Note: the PDK is modified. The flow below ran on ASAP7 with modified .lib files, in which the cells' delays, pin capacitances and power were randomly rescaled. The results are therefore not those of the original ASAP7. The other PDK files (.lef, .gds, wire RC) are unchanged.

===== config.mk =====
export PLATFORM = asap7
export DESIGN_NAME = ifetch_queue
export DESIGN_NICKNAME = d
export VERILOG_FILES = /design/src/rtl/ifetch_queue.sv
export SDC_FILE = /design/constraint.sdc
export NUM_CORES = 1
export LEC_CHECK = 0
export ABC_AREA = 1
export BC_NLDM_LIB_FILES = /design/modified/asap7sc7p5t_AO_RVT_FF_nldm_211120.lib /design/modified/asap7sc7p5t_INVBUF_RVT_FF_nldm_220122.lib /design/modified/asap7sc7p5t_OA_RVT_FF_nldm_211120.lib /design/modified/asap7sc7p5t_SIMPLE_RVT_FF_nldm_211120.lib /design/modified/asap7sc7p5t_SEQ_RVT_FF_nldm_220123.lib
export CAP_MARGIN = 20
export CORE_MARGIN = 1
export CORE_UTILIZATION = 50
export CORNER = BC
export DETAILED_ROUTE_END_ITERATION = 7
export DONT_BUFFER_PORTS = 1
export PLACE_DENSITY = 0.78
export RECOVER_POWER = 25
export SETUP_SLACK_MARGIN = 10.0
export SLEW_MARGIN = 10
export SYNTH_ARGS = -nofsm -noshare
export SYNTH_HDL_FRONTEND = slang
export SYNTH_SLANG_ARGS = --single-unit

===== constraint.sdc =====
# times in ps, capacitances in fF
create_clock -name clk -period 470 [get_ports clk]
set_input_delay 94 -clock clk [delete_from_list [all_inputs] [get_ports clk]]
set_output_delay 94 -clock clk [all_outputs]
set_load 1 [all_outputs]

===== src/rtl/ifetch_queue.sv =====
// Instruction fetch stage: issues single-outstanding word fetches for the current PC
// and buffers returned instructions, with their PCs, in a small queue for the decoder.
module ifetch_queue #(
  parameter int DEPTH = 2
) (
  input  logic        clk,
  input  logic        rst,
  input  logic [31:0] pc,
  input  logic        flush,
  output logic        pc_advance,
  output logic        imem_req,
  output logic [31:0] imem_addr,
  input  logic        imem_gnt,
  input  logic        imem_rvalid,
  input  logic [31:0] imem_rdata,
  output logic        instr_valid,
  output logic [31:0] instr,
  output logic [31:0] instr_pc,
  input  logic        instr_ready,
  output logic        fetch_misaligned
);

  localparam int AW = $clog2(DEPTH);
  localparam int CW = AW + 2;
  localparam logic [CW-1:0] DEPTH_C = CW'(DEPTH);

  logic [31:0]   q_instr [DEPTH];
  logic [31:0]   q_pc    [DEPTH];
  logic [AW-1:0] wr_ptr;
  logic [AW-1:0] rd_ptr;
  logic [AW:0]   count;
  logic          outstanding;
  logic          discard;
  logic          misaligned;
  logic [31:0]   out_pc;

  logic          pop;
  logic          resp;
  logic          push;
  logic          pc_aligned;
  logic          credit_ok;
  logic          eligible;
  logic [CW-1:0] credit_used;

  // Credit counts the in-flight word as already occupying a slot, so a grant
  // can never produce a response with nowhere to go.
  always_comb begin
    pop         = instr_valid & instr_ready;
    resp        = imem_rvalid & outstanding;
    push        = resp & ~discard & ~flush;
    credit_used = CW'(count) + CW'(outstanding) - CW'(pop);
    credit_ok   = credit_used < DEPTH_C;
    pc_aligned  = pc[1:0] == 2'b00;
    eligible    = ~rst & ~flush & ~misaligned & (~outstanding | imem_rvalid) & credit_ok;
    imem_req    = eligible & pc_aligned;
    pc_advance  = imem_req & imem_gnt;
    imem_addr   = rst ? 32'h0 : {pc[31:2], 2'b00};
  end

  assign instr_valid      = count != '0;
  assign instr            = q_instr[rd_ptr];
  assign instr_pc         = q_pc[rd_ptr];
  assign fetch_misaligned = misaligned;

  always_ff @(posedge clk or posedge rst) begin
    if (rst) begin
      for (int i = 0; i < DEPTH; i++) begin
        q_instr[i] <= '0;
        q_pc[i]    <= '0;
      end
    end else if (push) begin
      q_instr[wr_ptr] <= imem_rdata;
      q_pc[wr_ptr]    <= out_pc;
    end
  end

  always_ff @(posedge clk or posedge rst) begin
    if (rst) begin
      wr_ptr <= '0;
      rd_ptr <= '0;
      count  <= '0;
    end else if (flush) begin
      wr_ptr <= '0;
      rd_ptr <= '0;
      count  <= '0;
    end else begin
      if (push) wr_ptr <= wr_ptr + AW'(1);
      if (pop)  rd_ptr <= rd_ptr + AW'(1);
      case ({push, pop})
        2'b10:   count <= count + (AW+1)'(1);
        2'b01:   count <= count - (AW+1)'(1);
        default: count <= count;
      endcase
    end
  end

  // A flush with a word still in flight marks that word to be dropped on arrival;
  // a word arriving in the flush cycle itself is dropped through push instead.
  always_ff @(posedge clk or posedge rst) begin
    if (rst) begin
      outstanding <= 1'b0;
      discard     <= 1'b0;
      misaligned  <= 1'b0;
      out_pc      <= '0;
    end else begin
      if (pc_advance) begin
        outstanding <= 1'b1;
        out_pc      <= pc;
      end else if (resp) begin
        outstanding <= 1'b0;
      end

      if (flush)               discard <= outstanding & ~imem_rvalid;
      else if (resp & discard) discard <= 1'b0;

      if (flush)                         misaligned <= 1'b0;
      else if (eligible & ~pc_aligned)   misaligned <= 1'b1;
    end
  end

endmodule


===== asap7_excerpts/config.mk =====
# Excerpt of asap7/config.mk
# A value set with ?= is a default, which the design's own settings replace.
export DONT_USE_CELLS          = *x1p*_ASAP7* *xp*_ASAP7*
export DONT_USE_CELLS          += SDF* ICG*
export PLACE_DENSITY ?= 0.60
export MIN_ROUTING_LAYER       ?= M2
export MIN_CLK_ROUTING_LAYER   ?= M4
export MAX_ROUTING_LAYER       ?= M7

===== asap7_excerpts/tech.lef =====
# Excerpt of asap7/lef/asap7_tech_1x_201209.lef
LAYER M2
  TYPE ROUTING ;
  DIRECTION HORIZONTAL ;
  WIDTH 0.018 ;
  PITCH 0.045 0.036 ;
END M2
LAYER M3
  TYPE ROUTING ;
  DIRECTION VERTICAL ;
  PITCH 0.036 ;
  WIDTH 0.018 ;
END M3
LAYER M4
  TYPE ROUTING ;
  DIRECTION HORIZONTAL ;
  PITCH 0.048 ;
  WIDTH 0.024 ;
END M4
LAYER M5
  TYPE ROUTING ;
  DIRECTION VERTICAL ;
  PITCH 0.048 ;
  WIDTH 0.024 ;
END M5
LAYER M6
  TYPE ROUTING ;
  DIRECTION HORIZONTAL ;
  PITCH 0.064 ;
  WIDTH 0.032 ;
END M6
LAYER M7
  TYPE ROUTING ;
  DIRECTION VERTICAL ;
  PITCH 0.064 ;
  WIDTH 0.032 ;
  TYPE ROUTING ;
  DIRECTION VERTICAL ;
END M7
# Excerpt of asap7/lef/asap7sc7p5t_28_R_1x_220121a.lef
SITE asap7sc7p5t
  CLASS CORE ;
  SIZE 0.054 BY 0.270 ;
END asap7sc7p5t

===== asap7_excerpts/setRC.tcl =====
# Excerpt of asap7/setRC.tcl
# kohm/um and fF/um, for estimates until the routed wires are extracted.
set_layer_rc -layer M2 -resistance 4.62311E-02 -capacitance 1.84542E-01
set_layer_rc -layer M3 -resistance 3.63251E-02 -capacitance 1.53955E-01
set_layer_rc -layer M4 -resistance 2.03083E-02 -capacitance 1.89434E-01
set_layer_rc -layer M5 -resistance 1.93005E-02 -capacitance 1.71593E-01
set_layer_rc -layer M6 -resistance 1.18619E-02 -capacitance 1.76146E-01
set_layer_rc -layer M7 -resistance 1.25311E-02 -capacitance 1.47030E-01
set_wire_rc -signal -resistance 3.23151E-02 -capacitance 1.73323E-01
set_wire_rc -clock -resistance 5.13971E-02 -capacitance 1.44549E-01

===== asap7_excerpts/modified/cells.lib =====
/* Modified .lib (not the original ASAP7 values) */
/* Excerpt of the modified library that the flow read. It holds, for a selection of cell families,
   the type with the most instances after synthesis of the first run. It also covers part of the
   worst setup path after synthesis of the first run. Some of that path's arcs have their delay
   table, with only the index points near the path's slews and loads. The other tables are samples,
   cut to their first index points. Units and nominal conditions, the same in each file, are given
   once. Everything else is left out. */
/* /design/modified/asap7sc7p5t_AO_RVT_FF_nldm_211120.lib (modified) */
library (asap7sc7p5t_AO_RVT_FF_nldm_211120) {
  delay_model : table_lookup;
  capacitive_load_unit (1,ff);
  leakage_power_unit : "1pW";
  time_unit : "1ps";
  voltage_unit : "1V";
  nom_voltage : 0.77;
  lu_table_template (delay_template_7x7_x1) {
    variable_1 : input_net_transition;
    variable_2 : total_output_net_capacitance;
  }
  power_lut_template (power_template_7x7_x1) {
    variable_1 : input_transition_time;
    variable_2 : total_output_net_capacitance;
  }
  cell (AO21x1_ASAP7_75t_R) {
    area : 0.08748;
    leakage_power () {
      value : 106.62;
    }
    pin (Y) {
      direction : output;
      function : "(A1 * A2) + (B)";
      timing () {
        related_pin : "A1";
        timing_sense : positive_unate;
        timing_type : combinational;
        cell_rise (delay_template_7x7_x1) {
          index_1 ("5, 10, 20");
          index_2 ("0.72, 1.44");
          values ( \
            "20.058, 23.7582", \
            "21.4862, 25.1925", \
            "23.8508, 27.6249" \
          );
        }
      }
      internal_power () {
        related_pin : "B";
        when : "(!A1 * !A2)";
        rise_power (power_template_7x7_x1) {
          index_1 ("5, 10");
          index_2 ("0.72, 1.44, 2.88");
          values ( \
            "0.0959135, 0.100426, 0.104339", \
            "0.0913081, 0.0950211, 0.0990713" \
          );
        }
      }
    }
    pin (A1) {
      direction : input;
      capacitance : 0.601408;
      rise_capacitance : 0.601408;
      fall_capacitance : 0.593249;
    }
    pin (A2) {
      direction : input;
      capacitance : 0.615148;
      rise_capacitance : 0.615148;
      fall_capacitance : 0.614981;
    }
    pin (B) {
      direction : input;
      capacitance : 0.615429;
      rise_capacitance : 0.608013;
      fall_capacitance : 0.615429;
    }
  }
}
/* /design/modified/asap7sc7p5t_INVBUF_RVT_FF_nldm_220122.lib (modified) */
library (asap7sc7p5t_INVBUF_RVT_FF_nldm_211120) {
  lu_table_template (delay_template_7x7_x1) {
    variable_1 : input_net_transition;
    variable_2 : total_output_net_capacitance;
  }
  cell (BUFx2_ASAP7_75t_R) {
    area : 0.0729;
    leakage_power () {
      value : 81.7599;
    }
    pin (Y) {
      direction : output;
      function : "A";
      timing () {
        related_pin : "A";
        timing_sense : positive_unate;
        timing_type : combinational;
        cell_fall (delay_template_7x7_x1) {
          index_1 ("20, 40, 80");
          index_2 ("46.08, 92.16");
          values ( \
            "89.1562, 156.026", \
            "95.5299, 162.403", \
            "104.315, 170.906" \
          );
        }
      }
    }
    pin (A) {
      direction : input;
      capacitance : 0.617435;
      rise_capacitance : 0.617435;
      fall_capacitance : 0.617075;
    }
  }
  cell (INVx1_ASAP7_75t_R) {
    area : 0.04374;
    leakage_power () {
      value : 61.6446;
    }
    pin (Y) {
      direction : output;
      function : "!A";
      timing () {
        related_pin : "A";
        timing_sense : negative_unate;
        timing_type : combinational;
        cell_fall (delay_template_7x7_x1) {
          index_1 ("5, 10");
          index_2 ("1.44, 2.88");
          values ( \
            "10.0147, 15.2751", \
            "12.4606, 17.8504" \
          );
        }
      }
    }
    pin (A) {
      direction : input;
      capacitance : 0.608507;
      rise_capacitance : 0.608473;
      fall_capacitance : 0.608507;
    }
  }
}
/* /design/modified/asap7sc7p5t_OA_RVT_FF_nldm_211120.lib (modified) */
library (asap7sc7p5t_OA_RVT_FF_nldm_211120) {
  lu_table_template (delay_template_7x7_x1) {
    variable_1 : input_net_transition;
    variable_2 : total_output_net_capacitance;
  }
  cell (OA21x2_ASAP7_75t_R) {
    area : 0.10206;
    leakage_power () {
      value : 172.854;
    }
    pin (Y) {
      direction : output;
      function : "(A1 * B) + (A2 * B)";
      timing () {
        related_pin : "A1";
        timing_sense : positive_unate;
        timing_type : combinational;
        cell_rise (delay_template_7x7_x1) {
          index_1 ("5, 10, 20");
          index_2 ("1.44, 2.88");
          values ( \
            "32.1914, 37.3999", \
            "35.1994, 40.4091", \
            "40.9665, 46.1226" \
          );
        }
      }
    }
    pin (A1) {
      direction : input;
      capacitance : 0.507053;
      rise_capacitance : 0.500298;
      fall_capacitance : 0.507053;
    }
    pin (A2) {
      direction : input;
      capacitance : 0.531762;
      rise_capacitance : 0.531762;
      fall_capacitance : 0.531705;
    }
    pin (B) {
      direction : input;
      capacitance : 0.521783;
      rise_capacitance : 0.521783;
      fall_capacitance : 0.515987;
    }
  }
}
/* /design/modified/asap7sc7p5t_SIMPLE_RVT_FF_nldm_211120.lib (modified) */
library (asap7sc7p5t_SIMPLE_RVT_FF_nldm_250407) {
  lu_table_template (delay_template_7x7) {
    variable_1 : input_net_transition;
    variable_2 : total_output_net_capacitance;
  }
  power_lut_template (power_template_7x7) {
    variable_1 : input_transition_time;
    variable_2 : total_output_net_capacitance;
  }
  cell (AND2x2_ASAP7_75t_R) {
    area : 0.08748;
    pin (Y) {
      direction : output;
      function : "(A * B)";
      timing () {
        related_pin : "A";
        timing_sense : positive_unate;
        timing_type : combinational;
        cell_fall (delay_template_7x7) {
          index_1 ("160, 320");
          index_2 ("1.44, 2.88");
          values ( \
            "59.3252, 63.2184", \
            "81.3939, 85.8184" \
          );
        }
      }
    }
    pin (A) {
      direction : input;
      capacitance : 0.661667;
      rise_capacitance : 0.661667;
      fall_capacitance : 0.648456;
    }
    pin (B) {
      direction : input;
      capacitance : 0.675103;
      rise_capacitance : 0.674083;
      fall_capacitance : 0.675103;
    }
  }
  cell (AND3x1_ASAP7_75t_R) {
    area : 0.08748;
    cell_leakage_power : 65.7719;
    leakage_power () {
      value : 65.7719;
    }
    pin (Y) {
      direction : output;
      function : "(A * B * C)";
    }
    pin (A) {
      direction : input;
      capacitance : 0.764387;
      rise_capacitance : 0.763334;
      fall_capacitance : 0.764387;
    }
    pin (B) {
      direction : input;
      capacitance : 0.716563;
      rise_capacitance : 0.716563;
      fall_capacitance : 0.703493;
    }
    pin (C) {
      direction : input;
      capacitance : 0.755138;
      rise_capacitance : 0.755138;
      fall_capacitance : 0.741169;
    }
  }
  cell (NAND2x1_ASAP7_75t_R) {
    area : 0.08748;
    cell_leakage_power : 69.3717;
    leakage_power () {
      value : 69.3717;
    }
    pin (Y) {
      direction : output;
      function : "(!A) + (!B)";
      timing () {
        related_pin : "A";
        timing_sense : negative_unate;
        timing_type : combinational;
        cell_rise (delay_template_7x7) {
          index_1 ("5, 10, 20");
          index_2 ("0.72, 1.44, 2.88");
          values ( \
            "10.4692, 13.1722, 18.4266", \
            "12.6819, 15.4011, 20.6912", \
            "16.5973, 19.8327, 25.3314" \
          );
        }
      }
    }
    pin (A) {
      direction : input;
      capacitance : 1.18688;
      rise_capacitance : 1.18688;
      fall_capacitance : 1.14984;
    }
    pin (B) {
      direction : input;
      capacitance : 1.1886;
      rise_capacitance : 1.18683;
      fall_capacitance : 1.1886;
    }
  }
  cell (NOR2x1_ASAP7_75t_R) {
    area : 0.08748;
    cell_leakage_power : 45.8729;
    leakage_power () {
      value : 45.8729;
    }
    pin (Y) {
      direction : output;
      function : "(!A * !B)";
      timing () {
        related_pin : "A";
        timing_sense : negative_unate;
        timing_type : combinational;
        cell_rise (delay_template_7x7) {
          index_1 ("5, 10");
          index_2 ("0.72, 1.44, 2.88");
          values ( \
            "7.68816, 9.82867, 14.0152", \
            "9.06912, 11.278, 15.4855" \
          );
        }
      }
      internal_power () {
        related_pin : "B";
        rise_power (power_template_7x7) {
          index_1 ("5, 10");
          index_2 ("0.72, 1.44");
          values ( \
            "0.437083, 0.447184", \
            "0.425852, 0.434229" \
          );
        }
      }
    }
    pin (A) {
      direction : input;
      capacitance : 1.23107;
      rise_capacitance : 1.18961;
      fall_capacitance : 1.23107;
    }
    pin (B) {
      direction : input;
      capacitance : 1.24773;
      rise_capacitance : 1.24773;
      fall_capacitance : 1.24552;
    }
  }
  cell (OR2x2_ASAP7_75t_R) {
    area : 0.08748;
    cell_leakage_power : 209.326;
    leakage_power () {
      value : 209.326;
    }
    pin (Y) {
      direction : output;
      function : "(A) + (B)";
      timing () {
        related_pin : "A";
        timing_sense : positive_unate;
        timing_type : combinational;
        cell_rise (delay_template_7x7) {
          index_1 ("5, 10");
          index_2 ("1.44, 2.88, 5.76");
          values ( \
            "24.568, 28.6191, 35.7607", \
            "27.2524, 31.293, 38.4478" \
          );
        }
      }
    }
    pin (A) {
      direction : input;
      capacitance : 0.499484;
      rise_capacitance : 0.488515;
      fall_capacitance : 0.499484;
    }
    pin (B) {
      direction : input;
      capacitance : 0.497677;
      rise_capacitance : 0.497677;
      fall_capacitance : 0.49718;
    }
  }
  cell (TIEHIx1_ASAP7_75t_R) {
    area : 0.04374;
    cell_leakage_power : 1.19349;
    leakage_power () {
      value : 1.19349;
    }
    pin (H) {
      direction : output;
      function : "1";
    }
  }
  cell (XNOR2x2_ASAP7_75t_R) {
    area : 0.16038;
    cell_leakage_power : 174.432;
    leakage_power () {
      value : 174.432;
    }
    pin (Y) {
      direction : output;
      function : "(A * B) + (!A * !B)";
      timing () {
        related_pin : "A";
        timing_sense : non_unate;
        timing_type : combinational;
        cell_rise (delay_template_7x7) {
          index_1 ("5, 10, 20");
          index_2 ("1.44, 2.88");
          values ( \
            "29.8588, 33.1239", \
            "31.5226, 34.7954", \
            "34.4346, 37.7032" \
          );
        }
      }
    }
    pin (A) {
      direction : input;
      capacitance : 1.21211;
      rise_capacitance : 1.20493;
      fall_capacitance : 1.21211;
    }
    pin (B) {
      direction : input;
      capacitance : 1.13606;
      rise_capacitance : 1.13606;
      fall_capacitance : 1.0284;
    }
  }
}
/* /design/modified/asap7sc7p5t_SEQ_RVT_FF_nldm_220123.lib (modified) */
library (asap7sc7p5t_SEQ_RVT_FF_nldm_220123) {
  lu_table_template (delay_template_7x7) {
    variable_1 : input_net_transition;
    variable_2 : total_output_net_capacitance;
  }
  power_lut_template (passive_power_template_7x1) {
    variable_1 : input_transition_time;
  }
  cell (DFFASRHQNx1_ASAP7_75t_R) {
    area : 0.37908;
    leakage_power () {
      value : 327.954;
    }
    pin (QN) {
      direction : output;
      function : "IQN";
      timing () {
        related_pin : "CLK";
        timing_sense : non_unate;
        timing_type : rising_edge;
        cell_rise (delay_template_7x7) {
          index_1 ("5, 10");
          index_2 ("0.72, 1.44, 2.88");
          values ( \
            "45.8104, 50.19, 57.4187", \
            "47.6892, 52.0812, 59.3134" \
          );
        }
      }
    }
    pin (CLK) {
      direction : input;
      capacitance : 0.4629;
      rise_capacitance : 0.4629;
      fall_capacitance : 0.462721;
      internal_power () {
        when : "(!D * !RESETN * !SETN * !QN)";
        rise_power (passive_power_template_7x1) {
          index_1 ("5, 10");
          values ( \
            "0.317775, 0.313177" \
          );
        }
      }
    }
    pin (D) {
      direction : input;
      capacitance : 0.573555;
      rise_capacitance : 0.573555;
      fall_capacitance : 0.57087;
    }
    pin (RESETN) {
      direction : input;
      capacitance : 0.738676;
      rise_capacitance : 0.738676;
      fall_capacitance : 0.736279;
    }
    pin (SETN) {
      direction : input;
      capacitance : 1.0713;
      rise_capacitance : 1.06914;
      fall_capacitance : 1.0713;
    }
    ff (IQN,IQNN) {
      clear : "!SETN";
      clocked_on : "CLK";
      next_state : "!D";
      preset : "!RESETN";
    }
  }
}

Results with the modified .lib:
# Use of the excerpt's cells after synthesis of the first run
[synth_cells_by_type]
columns = ["cell", "count", "area_um2"]
rows = [
  ["DFFASRHQNx1", 167, 63.306],
  ["NOR2x1", 137, 11.985],
  ["AO21x1", 130, 11.372],
  ["INVx1", 103, 4.505],
  ["NAND2x1", 70, 6.124],
  ["OA21x2", 64, 6.532],
  ["BUFx2", 44, 3.208],
  ["AND3x1", 37, 3.237],
  ["AND2x2", 32, 2.799],
  ["XNOR2x2", 1, 0.160],
  ["OR2x2", 1, 0.087],
  ["TIEHIx1", 1, 0.044],
  ["types not in the excerpt (12)", 101, 13.078],
  ["all cells", 888, 126.438],
]

# Worst setup path after synthesis of the first run, arc by arc
# OpenSTA, ideal clock, no wires.
[synth_launch]
kind = "input -> output"
input_arrival_ps = 94.0
[synth_path_arcs]
columns = ["cell", "pins", "edge_in_out", "input_slew_ps", "load_cap_fF", "arc_delay_ps"]
rows = [
  ["INVx1", "A to Y", "rise to fall", 0.0, 2.50, 11.3],
  ["BUFx2", "A to Y", "fall to fall", 20.3, 128.79, 209.3],
  ["AND2x2", "A to Y", "fall to fall", 402.2, 1.00, 91.3],
]
[synth_path_end]
t_arrival_ps = 405.9
t_required_ps = 376.0
path_slack_ps = -29.9

Results with the modified .lib:
==> flow_summary.ini, run 1 <==
[placed_design]
place_inst = 1122
place_ws_ps = 104.8
io_buffers = 0
place_hpwl_um = 1510
gp_congestion = 0.5390

[finish]
register_area_um2 = 63.31
fin_nets = 1096
final_cells = 1155
layout_common_cells = DFFASRHQNx1, TIEHIx1, NOR2x1
multi_input_area_um2 = 53.49
antenna_cells = 0
fin_util_pct = 56.26
area_delta_synth_final_pct = 10.62
nFillCells = 1251
drive_above_1_share_pct = 15.01

[power]
clkPwrFrac_pct = 29.7
switchingPower_uw = 545.5
swShare_pct = 35.54
cellInternalPower_uw = 989.1
irDropWorstVdd_uv = 3712
p_seq_share_pct = 43.2
p_leak_nw = 85.89
pwr_density_cell_nw_per_um2 = 10970
power_frac_comb_pct = 27.1

[yosys]
synth_top_area_share_pct = 50.07
ys_seq_area_share_pct = 50.07
avgSynthCellArea_um2 = 0.1424
syn-instance-count = 888
syn_area_um2 = 126.4
synth.distinct_cells = 24
synth_top_cell_by_area = DFFASRHQNx1
yosys_register_bits = 167
synth_area_leaders = DFFASRHQNx1, NOR2x1, AO21x1, OA21x2, NAND2x1
yosysWarnings = 1

[floorplan]
dieArea_um2 = 320.5
fp.coreArea_um2 = 248.6
chipHeight_um = 17.90
num_rows = 58
io_pins = 170
fp.dieW_um = 17.90
initial_core_util_pct = 50.86

[job]
cap_violations = 0

[setup_path]
endpoint_kind = output port
start_kind = flop
cp_data_arrival_time_ps = 372
path_max_fanout = 92
critPathKind = flop to output port
cp.required_ps = 376

[detailed_routing]
remaining_drc_errors = 0
wl_m2_um = 786
postRouteAntennaNets = 0
wire_per_inst_um = 1.932
num_vias = 7683
drt_iter0_markers = 201
drt-pass1-iter-count = 4
viasPerCell = 6.652
totalWireLength_um = 2231
dr_wl_m4_um = 311
m3_length_um = 1046

[sta]
period_needed_ps = 466.2
setup-tns-final_ps = 0
hold_ws_ps = 6.521
timing.final.ws_setup_ps = 3.788
grt_setup_unrepaired = true
finClkSkew_ps = 5.399
fmax_mhz = 2145
worstMarginPinSlew_ps = 347.8
post-route-period-util_pct = 99.19
setup_viol = 0
slew_headroom_pct = -8.687
final_max_slew_viol_count = 88
finalHoldViolations = 0

[status]
violations = max-slew violations
outcome = finished with violations

[clock_tree]
root_buffer = BUFx4
max-clock-path-buffers = 2
numCtsBuffers = 17
clk_pin_slew_ps = 17
postCtsSetupBuffers = 0
cts_tree = built
worstSkewPairLatency_ps = 83
htreeDepth = 4
cts_sinks = 167

[global_routing]
grt_pass1_wl_um = 3528
grt_usage_pct = 8.457
grt_max_degree = 97
grt_overflow = 0
grt_pass1_vias = 7057

[min_path]
hold_class = input port to flop
## power groups by stage
stage          combinational [mW]  clock, mW  sequential, mW
6_report                    0.416      0.456           0.662
5_1_grt                     0.444      0.475           0.669
3_3_place_gp                0.412          0           0.671
2_1_floorplan               0.383          0           0.662
4_1_cts                     0.420      0.461           0.661
3_5_place_dp                0.418          0           0.671
## routing by layer
metal | share of wire, % | vias up | GRT usage, %
M1 | - | 2914 | -
M2 | 35 | 4187 | 18.79
M3 | 47 | 485 | 16.37
M4 | 14 | 97 | 4.444
M5 | 3.9 | 0 | 2.253
M6 | 0 | 0 | 0
M7 | 0 | - | 0
## metrics by stage
step | cell area (µm²) | power, mW
6_report | 139.9 | 1.535
5_1_grt | 139.9 | 1.588
4_1_cts | 139.8 | 1.542
3_5_place_dp | 133.7 | 1.089
3_3_place_gp | 133.7 | 1.083
2_1_floorplan | 133.8 | 1.045
## cell usage after synthesis (all sizes together)
| master | n |
|---|---|
| AND2 | 33 |
| AND3 | 37 |
| AO21 | 130 |
| AOI21 | 36 |
| BUF | 63 |
| DFFASRHQN | 167 |
| INV | 105 |
| NAND2 | 73 |
| NAND3 | 1 |
| NOR2 | 139 |
| NOR3 | 35 |
| OA21 | 64 |
| OR2 | 1 |
| TIEHI | 1 |
| TIELO | 1 |
| XNOR2 | 1 |
| XOR2 | 1 |
## kinds of logic (layout without fill, tap and decap cells)
| family | count (synthesis) | count (layout) | share of synthesized area [%] |
|---|---|---|---|
| AND/OR/NAND/NOR | 319 | 319 | 24.42 |
| buffers and inverters | 168 | 152 | 7.703 |
| AO/OA/AOI/OAI | 230 | 230 | 17.48 |
| flip-flops | 167 | 167 | 50.07 |
| XOR/XNOR | 2 | 2 | 0.2537 |
| other | 2 | 169 | 0.06919 |
## critical path, cell delays in order, from the launching register on
cell,delay [ps]
DFFASRHQNx1,59
BUFx6f,36
NAND2x1,59
OA21x2,48
## state kept, by name (all words and copies together), names as in the netlist
| signal | count |
|---|---|
| count | 2 |
| discard | 1 |
| fetch_misaligned | 1 |
| out_pc | 32 |
| outstanding | 1 |
| q_instr | 64 |
| q_pc | 64 |
| rd_ptr | 1 |
| wr_ptr | 1 |
## timing repair
| item | 4_1_cts | 5_1_grt |
|---|---|---|
| hold endpoints to repair | 0 | 1 |
| hold buffers | 0 | 1 |
| endpoints found under the setup margin | 0 | 2 |
| resized for setup | 0 | 1 |
## final cells by class
| cell class | instances | area share (%) |
|---|---|---|
| sequential | 167 | 45.26 |
| multi-input combinational | 551 | 38.25 |
| tie | 169 | 5.285 |
| clock buffer | 23 | 3.534 |
| inverter | 105 | 3.346 |
| tap | 116 | 2.418 |
| timing repair buffer | 15 | 1.074 |
| clock inverter | 9 | 0.8339 |
## final timing paths
path                       slack (ps)                    start  cells after the start                 endpoint
max reg2reg                       123  outstanding$_DFFE_PP0P_                      7  q_instr[52]$_DFFE_PP0P_
max in group asynchronous         219                      rst                      2  q_instr[13]$_DFFE_PP0P_
min                                 7                    flush                      1      discard$_DFFE_PP0P_
min reg2reg                        55     q_pc[32]$_DFFE_PP0P_                      1     q_pc[32]$_DFFE_PP0P_
min in group asynchronous          28                      rst                      1     q_pc[18]$_DFFE_PP0P_
max                                 4       rd_ptr$_DFFE_PP0P_                      3              instr_pc[6]
Power figures use the tool's default switching activity.
==> run 2, diff against run 1 <==
CELL_PAD_IN_SITES_DETAIL_PLACEMENT = 1   (was unset)
CELL_PAD_IN_SITES_GLOBAL_PLACEMENT = 1   (was unset)
CORE_UTILIZATION = 46   (was 50)
PLACE_DENSITY = 0.86   (was 0.78)
Results with the modified .lib:
==> run 2 against run 1 <==
Effect of this change:
- the flow finishes with violations (max-capacitance violations, max-slew violations)
- sequential cell count unchanged
- clock power grew 5.0%
- total power grew 1.5%
- routed wire length up 11%
- utilization down 4.6 points
- design area increased by 0.59%
- die area up 7.7%
- hold slack is essentially flat
- critical endpoint is now instr[1]
- largest cell class unchanged
- highest routed layer unchanged
==> flow_summary.ini, run 2 (synthesized netlist as in run 1, its figures left out) <==
[power]
p_leak_nw = 86.64
switchingPower_uw = 558.6
cellInternalPower_uw = 998.4
p_seq_share_pct = 42.6
pwr_density_cell_nw_per_um2 = 11070
irDropWorstVdd_uv = 3826
clkPwrFrac_pct = 30.8
power_frac_comb_pct = 26.7
swShare_pct = 35.88

[sta]
post-route-period-util_pct = 85.44
hold_ws_ps = 6.556
slew_headroom_pct = -59.69
setup_viol = 0
worstMarginPinSlew_ps = 511.0
finClkSkew_ps = 5.704
setup-tns-final_ps = 0
grt_setup_unrepaired = false
fmax_mhz = 2490
final_max_slew_viol_count = 132
period_needed_ps = 401.5
finalHoldViolations = 0

[setup_path]
r2r_start = outstanding$_DFFE_PP0P_
critPathKind = flop to output port
cp_slowest_cell = BUFx3
path_max_fanout = 56
worst-r2r-setup-slack_ps = 113
cp.required_ps = 376
cp_cell_sequence = BUFx3 > NAND2x1 > OA21x2
worstReg2RegEnd = q_instr[52]$_DFFE_PP0P_
cpPeakStageDelay_ps = 73
cp_data_arrival_time_ps = 308
endpoint_kind = output port
reg2reg_depth = 7
start_kind = flop

[status]
violations = max-capacitance violations, max-slew violations
outcome = finished with violations

[finish]
drive_above_1_share_pct = 15.10
fin_nets = 1097
antenna_cells = 0
area_delta_synth_final_pct = 11.28
top_regs = q_instr x64, q_pc x64, out_pc x32
layout_common_cells = DFFASRHQNx1, TIEHIx1, NOR2x1

[floorplan]
fp.coreArea_um2 = 272.2
initial_core_util_pct = 46.46
io_pins = 170
chipHeight_um = 18.58
num_rows = 61
fp.dieW_um = 18.58
dieArea_um2 = 345.2

[detailed_routing]
remaining_drc_errors = 0
wire_per_inst_um = 2.130
postRouteAntennaNets = 0
num_vias = 7960
totalWireLength_um = 2475
drt_iter0_markers = 232
viasPerCell = 6.850
drt-pass1-iter-count = 4

[global_routing]
grt_pass1_vias = 7677
grt_overflow = 0
grt_pass1_wl_um = 3903
grt_usage_pct = 8.789
grt_max_degree = 132

[placed_design]
io_buffers = 0
place_hpwl_um = 1663
gp_congestion = 0.5145

[clock_tree]
clk_pin_slew_ps = 17
numCtsBuffers = 17
htreeDepth = 4
worstSkewPairLatency_ps = 82
cts_tree = built
cts_sinks = 167
cts_resized = 0
max-clock-path-buffers = 2
root_buffer = BUFx4

[min_path]
hold_class = input port to flop
hold_path_end = discard$_DFFE_PP0P_
hold_start = flush
min_path_cells = 1

[job]
cap_violations = 1
## run 2: worst max-delay path by stage
stage | startpoint | end | slack (ps) | depth (start not counted)
floorplan | rst | imem_addr[22] | 50 | 3
global placement | imem_rvalid | q_instr[60]$_DFFE_PP0P_ | 111 | 8
detailed placement | imem_rvalid | q_instr[53]$_DFFE_PP0P_ | 106 | 8
CTS | rd_ptr$_DFFE_PP0P_ | instr_pc[15] | 67 | 3
global route | rd_ptr$_DFFE_PP0P_ | instr[2] | 55 | 3
finish | rd_ptr$_DFFE_PP0P_ | instr[1] | 68 | 3
## run 2: final cells by class
class                           instances  area [µm²]
Sequential cell                       167       63.31
Clock buffer                           23       5.118
Tie cell                              169       7.392
Fill cell                            1801       131.5
Tap cell                              122       3.558
Multi-Input combinational cell        551       53.44
Timing Repair Buffer                   16       1.648
Inverter                              105       4.680
Clock inverter                          9       1.560
## run 2: routing by layer
| metal | global-route usage (%) | routed length, µm | vias to the layer above |
|---|---|---|---|
| M1 | - | - | 2916 |
| M2 | 19.62 | 903 | 4486 |
| M3 | 17.59 | 1201 | 463 |
| M4 | 4.126 | 294 | 95 |
| M5 | 1.975 | 76 | 0 |
| M6 | 0 | 0 | 0 |
| M7 | 0 | 0 | - |
## run 2: stage by stage
step	area (µm²)	instances	worst slack [ps]	utilization, %	power [mW]
after floorplan	133.8	1055	50.36	-	1.045
after global placement	134.0	1129	110.6	49.25	1.084
after detailed placement	134.0	1129	106.3	49.25	1.093
after CTS	140.8	1162	67.43	51.73	1.571
after global routing	140.7	1162	55.04	51.70	1.617
final	140.7	1162	68.45	51.70	1.557
## run 2: critical path, delay by kind of cell, from the launching register on
family / cells / cell delay, ps
buffers and inverters: 1 / 73
flip-flops: 1 / 59
AO/OA/AOI/OAI: 1 / 43
AND/OR/NAND/NOR: 1 / 38
## run 2: power by group through the flow
| stage | Combinational [mW] | Clock [mW] | Sequential [mW] |
|---|---|---|---|
| CTS | 0.423 | 0.486 | 0.662 |
| floorplan | 0.383 | 0 | 0.662 |
| detailed placement | 0.420 | 0 | 0.672 |
| global placement | 0.414 | 0 | 0.671 |
| global route | 0.445 | 0.502 | 0.670 |
| finish | 0.415 | 0.479 | 0.663 |
## run 2: repair_timing
item / CTS / global route
hold buffers: 1 / 0
endpoints found under the hold margin: 1 / 0
setup buffers: 0 / 0
endpoints found under the setup margin: 0 / 0
==> run 3, diff against run 2 <==
CORE_UTILIZATION = 24   (was 46)
CTS_CLUSTER_SIZE = 14   (was unset)
PLACE_DENSITY = 0.56   (was 0.86)
Results with the modified .lib:
==> run 3 against run 2 <==
Effect of this change:
- the run ends with max-slew violations unresolved
- fmax is 2.7% lower
- sequential power hardly changed
- critical path depth stayed put
- critical endpoint is now imem_addr[9]
==> flow_summary.ini, run 3 (synthesized netlist as in run 1, its figures left out) <==
[sta]
fmax_mhz = 2423
finClkSkew_ps = 22.65
slew_headroom_pct = -12.47
setup_viol = 0
worstMarginPinSlew_ps = 359.9
period_needed_ps = 412.7
setup-tns-final_ps = 0
grt_setup_unrepaired = false
final_max_slew_viol_count = 126
timing.final.ws_setup_ps = 57.30
post-route-period-util_pct = 87.81
finalHoldViolations = 0

[global_routing]
grt_pass1_wl_um = 4342
grt_max_degree = 88
grt_usage_pct = 5.835
grt_overflow = 0
grt_pass1_vias = 7522

[floorplan]
initial_core_util_pct = 24.35
num_rows = 84
fp.coreArea_um2 = 519.3
io_pins = 170
dieArea_um2 = 622.6
chipHeight_um = 24.95
fp.dieW_um = 24.95

[detailed_routing]
drt_iter0_markers = 157
num_vias = 7856
wire_per_inst_um = 2.374
drt-pass1-iter-count = 4
postRouteAntennaNets = 0
totalWireLength_um = 2894
viasPerCell = 6.445
remaining_drc_errors = 0

[clock_tree]
cts_tree = built
worstSkewPairLatency_ps = 95
htreeDepth = 4
numCtsBuffers = 17
cts_sinks = 167
clk_pin_slew_ps = 15
root_buffer = BUFx8
cts_resized = 0
max-clock-path-buffers = 2

[status]
outcome = finished with violations
violations = max-slew violations

[finish]
area_delta_synth_final_pct = 14.06
layout_common_cells = DFFASRHQNx1, TIEHIx1, NOR2x1
fin_nets = 1108
drive_above_1_share_pct = 15.89
top_regs = q_instr x64, q_pc x64, out_pc x32
antenna_cells = 0

[setup_path]
cp.required_ps = 376
critPathKind = input port to output port
cp_data_arrival_time_ps = 319
path_max_fanout = 37
start_kind = input port
endpoint_kind = output port

[job]
cap_violations = 0

[power]
pwr_density_cell_nw_per_um2 = 11600
power_mw = 1.672
power_frac_comb_pct = 25.1
switchingPower_uw = 587.5
p_leak_nw = 89.42
clkPwrFrac_pct = 35.2
irDropWorstVdd_uv = 3223
swShare_pct = 35.13
p_seq_share_pct = 39.7
cellInternalPower_mw = 1.085

[placed_design]
io_buffers = 0
gp_congestion = 0.5273
place_ws_ps = 106.6
place_hpwl_um = 1939

[min_path]
hold_class = input port to flop
## run 3: cell types whose count changed in the layout (fill, tap and decap cells not counted), sizes merged
cell and delta:
INV +3, BUF +10, CKINVDC -2
## run 3: cell type report
type | instances | area [µm²]
clock inverters | 10 | 1.079
clock buffers | 22 | 6.590
repair buffers | 27 | 2.858
well taps | 168 | 4.899
multi-input cells | 551 | 53.44
fillers | 2665 | 375.1
inverters | 105 | 4.651
tie cells | 169 | 7.392
flip-flops and latches | 167 | 63.31
## run 3: power groups by stage
stage | clock network, mW | registers [mW] | logic [mW]
5_1_grt | 0.625 | 0.671 | 0.455
3_3_place_gp | 0 | 0.673 | 0.426
2_1_floorplan | 0 | 0.662 | 0.383
6_report | 0.589 | 0.663 | 0.420
3_5_place_dp | 0 | 0.674 | 0.428
4_1_cts | 0.599 | 0.664 | 0.430
## run 3: metrics by stage
stage               area (µm²)  hold WS [ps]  cells  utilization [%]
floorplan                133.8         52.66   1055                -
global placement         136.2         55.29   1180            26.22
detailed placement       136.2         55.20   1180            26.22
CTS                      143.8         4.228   1212            27.70
global route             144.2        0.1367   1219            27.77
finish                   144.2         3.675   1219            27.77
## run 3: what timing repair did
action                                  CTS  global route
hold buffers                              0             7
endpoints found under the setup margin    0             0
endpoints found under the hold margin     0             7
setup buffers                             0             0
## run 3: worst max-delay path, cell delays in order
cell and delay [ps]:
INVx1 133, BUFx6f 58, AND2x2 27
## run 3: routing by layer
layer	global-route usage, %	vias up	routed length (µm)
M6	0	0	0
M4	3.699	114	305
M2	12.50	4434	1165
M3	10.58	370	1273
M7	0	-	0
M1	-	2938	-
M5	2.147	0	150
## run 3: worst paths after layout
check | start | slack [ps] | endpoint | cells after the start
setup / recovery | rst | 57 | imem_addr[9] | 3
hold / removal | imem_rdata[12] | 4 | q_instr[44]$_DFFE_PP0P_ | 1
setup reg to reg | count[1]$_DFFE_PP0P_ | 115 | out_pc[30]$_DFFE_PP0P_ | 6
hold reg to reg | q_pc[33]$_DFFE_PP0P_ | 55 | q_pc[33]$_DFFE_PP0P_ | 1
max in group asynchronous | rst | 102 | q_instr[51]$_DFFE_PP0P_ | 3
min in group asynchronous | rst | 74 | q_pc[14]$_DFFE_PP0P_ | 1
